## config.mk

```make
export PLATFORM = ihp-sg13g2
export DESIGN_NAME = pc_fetch_sequencer_flat
export DESIGN_NICKNAME = d
export VERILOG_FILES = /design/src/rtl/pc_fetch_sequencer_if.sv /design/src/rtl/pc_fetch_sequencer.sv /design/src/flat_wrapper.sv
export SDC_FILE = /design/constraint.sdc
export NUM_CORES = 1
export LEC_CHECK = 0
export ABC_AREA = 1
export BUFFER_PORTS_ARGS = -buffer_cell sg13g2_buf_2
export CORE_MARGIN = 35
export CORE_UTILIZATION = 48
export CTS_CLUSTER_DIAMETER = 80
export DETAILED_ROUTE_END_ITERATION = 8
export GPL_ROUTABILITY_DRIVEN = 0
export PLACE_DENSITY = 0.82
export SYNTH_ARGS = -nofsm -noshare
export SYNTH_HDL_FRONTEND = slang
export SYNTH_SLANG_ARGS = --single-unit
```

## constraint.sdc

```tcl
create_clock -name clock -period 3.1 [get_ports clock]
set_input_delay 0.775 -clock clock [delete_from_list [all_inputs] [get_ports clock]]
set_output_delay 0.775 -clock clock [all_outputs]
set_load 0.05 [all_outputs]
```

## src/rtl/pc_fetch_sequencer_if.sv

```systemverilog
// Fetch-sequencer bundle: instruction-memory handshake, core-side instruction
// hand-off, next-PC selection inputs and misaligned-target fault reporting.
interface pc_fetch_sequencer_if;
    logic        imem_req_valid;
    logic [31:0] imem_req_addr;
    logic        imem_req_ready;
    logic        imem_resp_valid;
    logic [31:0] imem_resp_data;
    logic        inst_valid;
    logic [31:0] inst;
    logic [31:0] inst_pc;
    logic        inst_ready;
    logic [1:0]  next_pc_select;
    logic [31:0] immediate;
    logic [31:0] jalr_target;
    logic        misaligned_fault;
    logic [31:0] fault_addr;
    logic        fault_ack;

    modport master (
        output imem_req_valid, imem_req_addr,
        input  imem_req_ready, imem_resp_valid, imem_resp_data,
        output inst_valid, inst, inst_pc,
        input  inst_ready, next_pc_select, immediate, jalr_target,
        output misaligned_fault, fault_addr,
        input  fault_ack
    );

    modport slave (
        input  imem_req_valid, imem_req_addr,
        output imem_req_ready, imem_resp_valid, imem_resp_data,
        input  inst_valid, inst, inst_pc,
        output inst_ready, next_pc_select, immediate, jalr_target,
        input  misaligned_fault, fault_addr,
        output fault_ack
    );
endinterface

```

## src/rtl/pc_fetch_sequencer.sv

```systemverilog
// Single-outstanding instruction fetch loop: FETCH -> WAIT -> HOLD, with a
// FAULT detour when the chosen next PC is not word aligned.
module pc_fetch_sequencer #(
    parameter logic [31:0] RESET_PC    = 32'h0040_0000,
    parameter logic [31:0] TRAP_VECTOR = 32'h0000_0000
) (
    input  logic                 clock,
    input  logic                 reset_n,
    pc_fetch_sequencer_if.master bus
);
    typedef enum logic [1:0] {FETCH, WAIT, HOLD, FAULT} state_t;

    state_t      r_state, w_next_state;
    logic        r_live;
    logic [31:0] r_pc, r_inst, r_inst_pc, r_fault_addr;
    logic [31:0] w_target;
    logic        w_target_ok;
    logic        w_req_valid, w_inst_valid, w_fault;
    logic        w_take_resp, w_retire, w_ack;

    always_comb begin
        case (bus.next_pc_select)
            2'b00:   w_target = r_pc + 32'd4;
            2'b01:   w_target = r_pc + bus.immediate;
            2'b10:   w_target = bus.jalr_target & 32'hFFFF_FFFE;
            default: w_target = TRAP_VECTOR;
        endcase
    end
    assign w_target_ok = (w_target[1:0] == 2'b00);

    always_comb begin
        w_next_state = r_state;
        w_req_valid  = 1'b0;
        w_inst_valid = 1'b0;
        w_fault      = 1'b0;
        w_take_resp  = 1'b0;
        w_retire     = 1'b0;
        w_ack        = 1'b0;
        unique case (r_state)
            FETCH: begin
                // r_live keeps the request low until the first edge after reset release
                w_req_valid = r_live;
                if (r_live && bus.imem_req_ready) w_next_state = WAIT;
            end
            WAIT: begin
                if (bus.imem_resp_valid) begin
                    w_take_resp  = 1'b1;
                    w_next_state = HOLD;
                end
            end
            HOLD: begin
                w_inst_valid = 1'b1;
                if (bus.inst_ready) begin
                    w_retire     = 1'b1;
                    w_next_state = w_target_ok ? FETCH : FAULT;
                end
            end
            FAULT: begin
                w_fault = 1'b1;
                if (bus.fault_ack) begin
                    w_ack        = 1'b1;
                    w_next_state = FETCH;
                end
            end
        endcase
    end

    always_ff @(posedge clock or negedge reset_n) begin
        if (!reset_n) begin
            r_state <= FETCH;
            r_live  <= 1'b0;
        end else begin
            r_state <= w_next_state;
            r_live  <= 1'b1;
        end
    end

    always_ff @(posedge clock or negedge reset_n) begin
        if (!reset_n) begin
            r_pc         <= RESET_PC;
            r_inst       <= 32'd0;
            r_inst_pc    <= 32'd0;
            r_fault_addr <= 32'd0;
        end else begin
            if (w_take_resp) begin
                r_inst    <= bus.imem_resp_data;
                r_inst_pc <= r_pc;
            end
            if (w_retire) begin
                if (w_target_ok) r_pc <= w_target;
                else             r_fault_addr <= w_target;
            end
            if (w_ack) r_pc <= TRAP_VECTOR;
        end
    end

    assign bus.imem_req_valid   = w_req_valid;
    assign bus.imem_req_addr    = r_pc;
    assign bus.inst_valid       = w_inst_valid;
    assign bus.inst             = r_inst;
    assign bus.inst_pc          = r_inst_pc;
    assign bus.misaligned_fault = w_fault;
    assign bus.fault_addr       = r_fault_addr;
endmodule

```

## src/flat_wrapper.sv

```systemverilog
// flat-port wrapper written by rule: the top's interface ports become plain ports
module pc_fetch_sequencer_flat 
#(
    parameter logic [31:0] RESET_PC    = 32'h0040_0000,
    parameter logic [31:0] TRAP_VECTOR = 32'h0000_0000
)
  (clock, reset_n, bus_imem_req_valid, bus_imem_req_addr, bus_imem_req_ready, bus_imem_resp_valid, bus_imem_resp_data, bus_inst_valid, bus_inst, bus_inst_pc, bus_inst_ready, bus_next_pc_select, bus_immediate, bus_jalr_target, bus_misaligned_fault, bus_fault_addr, bus_fault_ack);
  pc_fetch_sequencer_if bus_i ();
  input  logic clock;
  input  logic reset_n;
  output wire logic [$bits(bus_i.imem_req_valid)-1:0] bus_imem_req_valid;
  output wire logic [$bits(bus_i.imem_req_addr)-1:0] bus_imem_req_addr;
  input wire logic [$bits(bus_i.imem_req_ready)-1:0] bus_imem_req_ready;
  input wire logic [$bits(bus_i.imem_resp_valid)-1:0] bus_imem_resp_valid;
  input wire logic [$bits(bus_i.imem_resp_data)-1:0] bus_imem_resp_data;
  output wire logic [$bits(bus_i.inst_valid)-1:0] bus_inst_valid;
  output wire logic [$bits(bus_i.inst)-1:0] bus_inst;
  output wire logic [$bits(bus_i.inst_pc)-1:0] bus_inst_pc;
  input wire logic [$bits(bus_i.inst_ready)-1:0] bus_inst_ready;
  input wire logic [$bits(bus_i.next_pc_select)-1:0] bus_next_pc_select;
  input wire logic [$bits(bus_i.immediate)-1:0] bus_immediate;
  input wire logic [$bits(bus_i.jalr_target)-1:0] bus_jalr_target;
  output wire logic [$bits(bus_i.misaligned_fault)-1:0] bus_misaligned_fault;
  output wire logic [$bits(bus_i.fault_addr)-1:0] bus_fault_addr;
  input wire logic [$bits(bus_i.fault_ack)-1:0] bus_fault_ack;
  assign bus_imem_req_valid = bus_i.imem_req_valid;
  assign bus_imem_req_addr = bus_i.imem_req_addr;
  assign bus_i.imem_req_ready = bus_imem_req_ready;
  assign bus_i.imem_resp_valid = bus_imem_resp_valid;
  assign bus_i.imem_resp_data = bus_imem_resp_data;
  assign bus_inst_valid = bus_i.inst_valid;
  assign bus_inst = bus_i.inst;
  assign bus_inst_pc = bus_i.inst_pc;
  assign bus_i.inst_ready = bus_inst_ready;
  assign bus_i.next_pc_select = bus_next_pc_select;
  assign bus_i.immediate = bus_immediate;
  assign bus_i.jalr_target = bus_jalr_target;
  assign bus_misaligned_fault = bus_i.misaligned_fault;
  assign bus_fault_addr = bus_i.fault_addr;
  assign bus_i.fault_ack = bus_fault_ack;
  pc_fetch_sequencer #(.RESET_PC(RESET_PC), .TRAP_VECTOR(TRAP_VECTOR)) u_core (.clock(clock), .reset_n(reset_n), .bus(bus_i));
endmodule
```

==> results_dict.tcl, run 1 <==
set metrics [dict create \
    status "finished, violations left" \
    failed_checks "fanout limit, setup timing" \
    ys_ff_latch 131 \
    dieHeight_um 236.5 \
    initial_utilization 0.4928 \
    synthCells 881 \
    yosysWarnings 1 \
    p_per_area_nw_per_um2 525.3 \
    fmax_mhz 247.0 \
    drtIter0Drc 608 \
    layout-area-overhead-vs-synth_pct 42.93 \
    ios 235 \
    ctsHtreeMaxLevel 5 \
    track_usage 0.1000 \
    slew_violations 0 \
    num_rows 43 \
    worstMarginPinSlew_ns 0.3436 \
    ff2ff_setup_slack_ns -0.72 \
    diodes 0 \
    tapCellCount 0 \
    die_area_um2 55920 \
    rsz0062_at_grt "true" \
    vias 8366 \
    synthDistinctLibCells 32 \
    metal2Wirelength_mm 23.15 \
    yosys.area_share.simple 0.2245 \
    grt_pass1_wl_mm 62.81 \
    dpl.hpwl_mm 30.92 \
    highest_layer "Metal5" \
    cp-start-kind "primary input" \
    cts_buffer_depth 3 \
    synth_comb_area_leader "simple AND/OR/NAND/NOR gates" \
    synth.avg_cell_area_um2 15.10 \
    report.final.hold_viol_count 0 \
    synth.area.mux_share 0.08321 \
    via_per_inst 5.887 \
    postRouteAntennaNets 0 \
    coreArea_um2 26990 \
    drive_gt1_frac 0.2991 \
    setup.worst_path.end_class "flip-flop" \
    yosys.area.top_type "dfrbpq_1" \
    critPathMaxFanout 2 \
    fin_crit_sh 1.306 \
    netlist.area_leader.share 0.4825 \
    wl_per_cell_um 30.75 \
    drv_fanout 1 \
    maxCapViolations 0 \
    cts-root-buf "buf_8" \
    cts_tree "done" \
    synth_area_um2 13300 \
    post-route-worst-setup-slack_ns -0.9493 \
    grt_max_degree 17 \
    cp_slowest_stage_delay_ns 0.15 \
    clk_latency_ns 0.38 \
    routed_wl_mm 43.70 \
    die_w_um 236.5 \
    cp_slowest_cell "o21ai_1" \
    antenna_found_initial 0 \
    synthesis.nets 985 \
    crit_top_cell "buf_1" \
    final_util 0.7044 \
    clkTransAtPathRegs_ns 0.02 \
    hp-class "flip-flop to flip-flop" \
    cts_sinks 131 \
    total_leakage_power_nw 661.0 \
    irDropWorstVdd_mv 13.28 \
    synth_xor_area_frac 0.008730 \
    synth_compound_area_frac 0.1194 \
    yosysSeqAreaShare 0.4825 \
    io_buffers 233 \
    firstDrtPassIters 4 \
    grt.overflow.total 0 \
    drc_errors 0 \
    dr_wl_metal4_mm 3.091 \
    finalCriticalPeriod_ns 4.049 \
    setup_viol 18 \
    synth_area_leaders "dfrbpq_1 (48%), nand2_1 (12%), mux2_1 (8.3%)" \
    cts_buffers 49 \
    skew_ns 0.02871 \
    cp.arrival_ns 4.29 \
    final_nets 1524 \
    routed-wl-metal3_mm 17.45 \
    relSlewSlack 0.8630 \
    power_mw 9.988 \
    crit_required_ns 3.34 \
    grt_pass1_vias 8333 \
    critPathKind "primary input to flip-flop" \
]
layer usage:
metal,up-vias,GRT usage
Metal1,4041,-
Metal2,3946,0.2615
Metal3,377,0.1437
Metal4,2,0.008112
Metal5,-,0
placed cells by master, fill, tap and decap left out, types with 2 or more instances in the layout:
| master | instances |
|---|---|
| inv_8 | 2 |
| a21oi_1 | 29 |
| nor2b_1 | 3 |
| buf_2 | 247 |
| a22oi_1 | 36 |
| nand2b_2 | 2 |
| nand2b_1 | 28 |
| o21ai_1 | 92 |
| nor2_1 | 31 |
| nor2_2 | 20 |
| buf_16 | 18 |
| nand3b_1 | 3 |
| mux2_1 | 61 |
| inv_4 | 11 |
| inv_1 | 80 |
| a21oi_2 | 9 |
| nand2_2 | 44 |
| nand2_1 | 191 |
| buf_8 | 37 |
| nand3_1 | 34 |
| nor3_2 | 4 |
| dfrbpq_1 | 130 |
| inv_2 | 28 |
| xor2_1 | 3 |
| xnor2_1 | 5 |
| buf_1 | 265 |
path summary, 6_finish.rpt:
kind	end	from	cells past startpoint
setup / recovery	u_core.bus.imem_req_addr[5]	bus_immediate[1]	47
hold / removal	u_core.bus.inst_pc[4]	u_core.bus.inst_pc[4]	2
setup reg to reg	u_core.bus.imem_req_addr[5]	u_core.bus.imem_req_addr[1]	46
hold reg to reg	u_core.bus.inst_pc[4]	u_core.bus.inst_pc[4]	2
max in group asynchronous	u_core.bus.inst_pc[24]	reset_n	4
min in group asynchronous	u_core.bus.inst[5]	reset_n	1
cells by family (layout without fill, tap and decap cells):
kind of cell / after synthesis / after routing
muxes: 61 / 61
AOI/OAI and AO/OA: 167 / 167
and+or+nand+nor: 364 / 364
other: 1 / 1
buffers and inverters: 149 / 689
xor gates and xnor gates: 8 / 8
DFF: 131 / 131
cell usage after synthesis, drive strengths merged:
cell type    n
and2         1
xnor2        5
tiehi        1
or2          1
xor2         3
buf         31
nand3       34
a21o         1
nand2b      30
a21oi       38
nor3         5
nand3b       3
dfrbpq     131
a22oi       36
mux2        61
nand2      235
nor2b        4
o21ai       92
inv        118
nor2        51
stage by stage:
step / cells / setup TNS (ns) / area, µm² / hold WS, ns / setup WS (ns)
6_report: 1421 / -8.238 / 19010 / 0.2890 / -0.9493
5_1_grt: 1421 / -13.37 / 19010 / 0.2980 / -1.088
4_1_cts: 1456 / -4.434 / 19090 / 0.2883 / -0.2475
3_5_place_dp: 1239 / -7.740 / 16260 / 0.2803 / -0.6876
3_3_place_gp: 1239 / -5.847 / 16260 / 0.2780 / -0.5630
2_1_floorplan: 881 / -1.346 / 13320 / 0.3198 / -0.2424
repair_timing:
item	4_1_cts	5_1_grt
pin swaps	9	16
resized for setup	14	42
hold buffers	0	0
setup buffers	170	67
endpoints found under the setup margin	12	30
registers in the layout (all words and copies together) (netlist names):
signal and flops:
u_core.bus.inst 32, u_core.r_state 2, u_core.r_live 1, u_core.bus.fault_addr 32, u_core.bus.imem_req_addr 32, u_core.bus.inst_pc 32
worst max-delay path, delay by kind of cell:
family	cells	cell delay (ns)
AO/OA/AOI/OAI	3	0.28
buffers and inverters	37	2.76
AND/OR/NAND/NOR	7	0.47
area by class of cell:
| type | count | area, µm² |
|---|---|---|
| Fill cell | 1213 | 7980 |
| Sequential cell | 131 | 6419 |
| Multi-Input combinational cell | 600 | 5926 |
| Timing Repair Buffer | 519 | 4364 |
| Clock buffer | 49 | 1504 |
| Inverter | 118 | 778.4 |
| Clock inverter | 3 | 16.33 |
| Tie cell | 1 | 7.258 |
power by group:
part           internal (mW)  switching [mW]
Sequential              3.36           0.351
Combinational           1.35            2.74
Clock                   1.53           0.652
Total                   6.24            3.75
No activity file was read; power rests on OpenSTA's default activity.
==> run 2: changes to the inputs <==
--- a/config.mk
+++ b/config.mk
@@ -8,11 +8,11 @@
 export ABC_AREA = 1
 export BUFFER_PORTS_ARGS = -buffer_cell sg13g2_buf_2
 export CORE_MARGIN = 35
-export CORE_UTILIZATION = 48
+export CORE_UTILIZATION = 54
 export CTS_CLUSTER_DIAMETER = 80
 export DETAILED_ROUTE_END_ITERATION = 8
 export GPL_ROUTABILITY_DRIVEN = 0
-export PLACE_DENSITY = 0.82
+export PLACE_DENSITY = 0.87
 export SYNTH_ARGS = -nofsm -noshare
 export SYNTH_HDL_FRONTEND = slang
 export SYNTH_SLANG_ARGS = --single-unit
==> constraint.sdc (replaced) <==
create_clock -name clock -period 4.1 [get_ports clock]
set_input_delay 1.025 -clock clock [delete_from_list [all_inputs] [get_ports clock]]
set_output_delay 1.025 -clock clock [all_outputs]
set_load 0.05 [all_outputs]
==> run 2 against run 1 <==
Compared with the run above:
- the run ends with fanout limit unresolved
- utilization grew 2.0 points
- setup slack improved by 1.3 ns
- sequential share of layout area up 3.7 points
- register-to-register slack better by 1.4 ns
- via count fell by 17%
- clock skew decreased by 0.020 ns
- first-iteration DRC count shrank 37%
- combinational power is 33% lower
- final area decreased by 9.8%
- power down 28%
- count of clock-buffer cells in the layout unchanged
- sequential power shrank 25%
==> results_dict.tcl, run 2 (synthesized netlist as in run 1, its figures left out) <==
set metrics [dict create \
    postRouteAntennaNets 0 \
    irDropWorstVdd_mv 6.389 \
    sequentialPowerShare 0.390 \
    num_rows 40 \
    io_buffers 233 \
    drc_errors 0 \
    ios 235 \
    pwr-share-clk 0.229 \
    instances_no_fill 1205 \
    drtIter0Drc 385 \
    final_nets 1308 \
    status "finished, violations left" \
    finalCriticalPeriod_ns 3.784 \
    routed_wl_mm 36.28 \
    worstMarginPinSlew_ns 0.3365 \
    post-route-worst-setup-slack_ns 0.3158 \
    crit_top_cell "nand3_1" \
    fin_tns_setup_ns 0 \
    ff_latch_area_um2 6418 \
    grt_pass1_vias 6997 \
    failed_checks "fanout limit" \
    metal2Wirelength_mm 19.35 \
    p_int_mw 4.520 \
    total_leakage_power_nw 538.9 \
    startpoint "bus_immediate[0]" \
    clk_latency_ns 0.37 \
    power.switching_mw 2.632 \
    cts-root-buf "buf_8" \
    n_fill_cell 1113 \
    cts_sinks 131 \
    hp-class "flip-flop to flip-flop" \
    cp-start-kind "primary input" \
    slew_violations 0 \
    cp_slowest_cell "nand3_1" \
    skew_ns 0.009030 \
    wl_per_cell_um 30.11 \
    relSlewSlack 0.8658 \
    switching_share 0.3679 \
    multi_input_area_um2 5808 \
    die_area_um2 51510 \
    vias 6975 \
    cts_buffer_depth 3 \
    diodes 0 \
    drv_fanout 1 \
    setup.worst_path.end_class "flip-flop" \
    final_util 0.7245 \
    cp_slowest_stage_delay_ns 0.13 \
    placed_area_um2 15530 \
    critPathKind "primary input to flip-flop" \
    fmax_mhz 264.3 \
    dpl.hpwl_mm 29.54 \
    track_usage 0.09044 \
    ctsHtreeMaxLevel 5 \
    cp.arrival_ns 4.03 \
    cts.hold.buffers_added 0 \
    dr_wl_metal4_mm 1.410 \
    cts_tree "done" \
    clkTransAtPathRegs_ns 0.02 \
    dp_cells 1141 \
    grt_pass1_wl_mm 52.32 \
    firstDrtPassIters 4 \
    layout-area-overhead-vs-synth_pct 28.86 \
    fin_area_um2 17140 \
    r2r-start "u_core.bus.imem_req_addr[3]" \
    pwr-share-comb 0.381 \
    initial_utilization 0.5623 \
    via_per_inst 5.788 \
    routed-wl-metal3_mm 15.52 \
    crit_required_ns 4.34 \
    drive_gt1_frac 0.3104 \
    antenna_found_initial 0 \
    layout_commonest_cell "buf_2" \
    maxCapViolations 0 \
    coreArea_um2 23660 \
    p_per_area_nw_per_um2 417.2 \
    fin_crit_sh 0.9230 \
    grt_max_degree 17 \
    setup_viol 0 \
    die_w_um 227.0 \
    holdWs_ns 0.2872 \
    min_from "u_core.bus.inst_pc[23]" \
    grt.overflow.total 0 \
    dp_slack_ns -0.02956 \
    tapCellCount 0 \
    critPathMaxFanout 3 \
    cts_buffers 49 \
    dieHeight_um 227.0 \
    report.final.hold_viol_count 0 \
    final_cell_mix "buf_2 (234), nand2_1 (212), dfrbpq_1 (131), o21ai_1 (92), inv_1 (81)" \
    power_mw 7.153 \
]
## run 2: final cells by class
class | count | share of cell area
clock buffers | 49 | 0.08774
repair buffers | 303 | 0.1530
tie cells | 1 | 0.0004234
clock inverters | 3 | 0.0009526
multi-input cells | 600 | 0.3388
flip-flops and latches | 131 | 0.3744
inverters | 118 | 0.04467
## run 2: per-layer routing
metal / vias to the layer above / share of wire / track usage
Metal2: 3155 / 0.53 / 0.2280
Metal5: - / 0 / 0
Metal1: 3610 / - / -
Metal4: 0 / 0.039 / 0.001082
Metal3: 210 / 0.43 / 0.1415
## run 2: critical path: cells and delay by family
| kind | cells | cell delay (ns) |
|---|---|---|
| simple gates | 36 | 2.83 |
| buf+inv | 2 | 0.12 |
| compound gates | 1 | 0.07 |
## run 2: power by group through the flow
stage          registers (mW)  logic (mW)  clock network [mW]
2_1_floorplan            3.66        1.01                   0
3_3_place_gp             2.77        2.68                   0
3_5_place_dp             2.80        2.72                   0
4_1_cts                  2.79        2.74                1.65
5_1_grt                  2.84        2.94                1.72
6_report                 2.79        2.73                1.64
## run 2: timing repair
item | 4_1_cts | 5_1_grt
setup buffers | 0 | 12
resized for setup | 0 | 2
endpoints found under the setup margin | 0 | 4
## run 2: final timing paths
check / endpoint / slack (ns) / depth (start not counted)
max: u_core.bus.fault_addr[31] / 0.32 / 39
min: u_core.bus.inst_pc[23] / 0.29 / 2
max reg2reg: u_core.bus.fault_addr[31] / 0.63 / 50
min reg2reg: u_core.bus.inst_pc[23] / 0.29 / 2
max in group asynchronous: u_core.bus.inst_pc[9] / 2.30 / 5
min in group asynchronous: u_core.bus.imem_req_addr[29] / 0.89 / 1
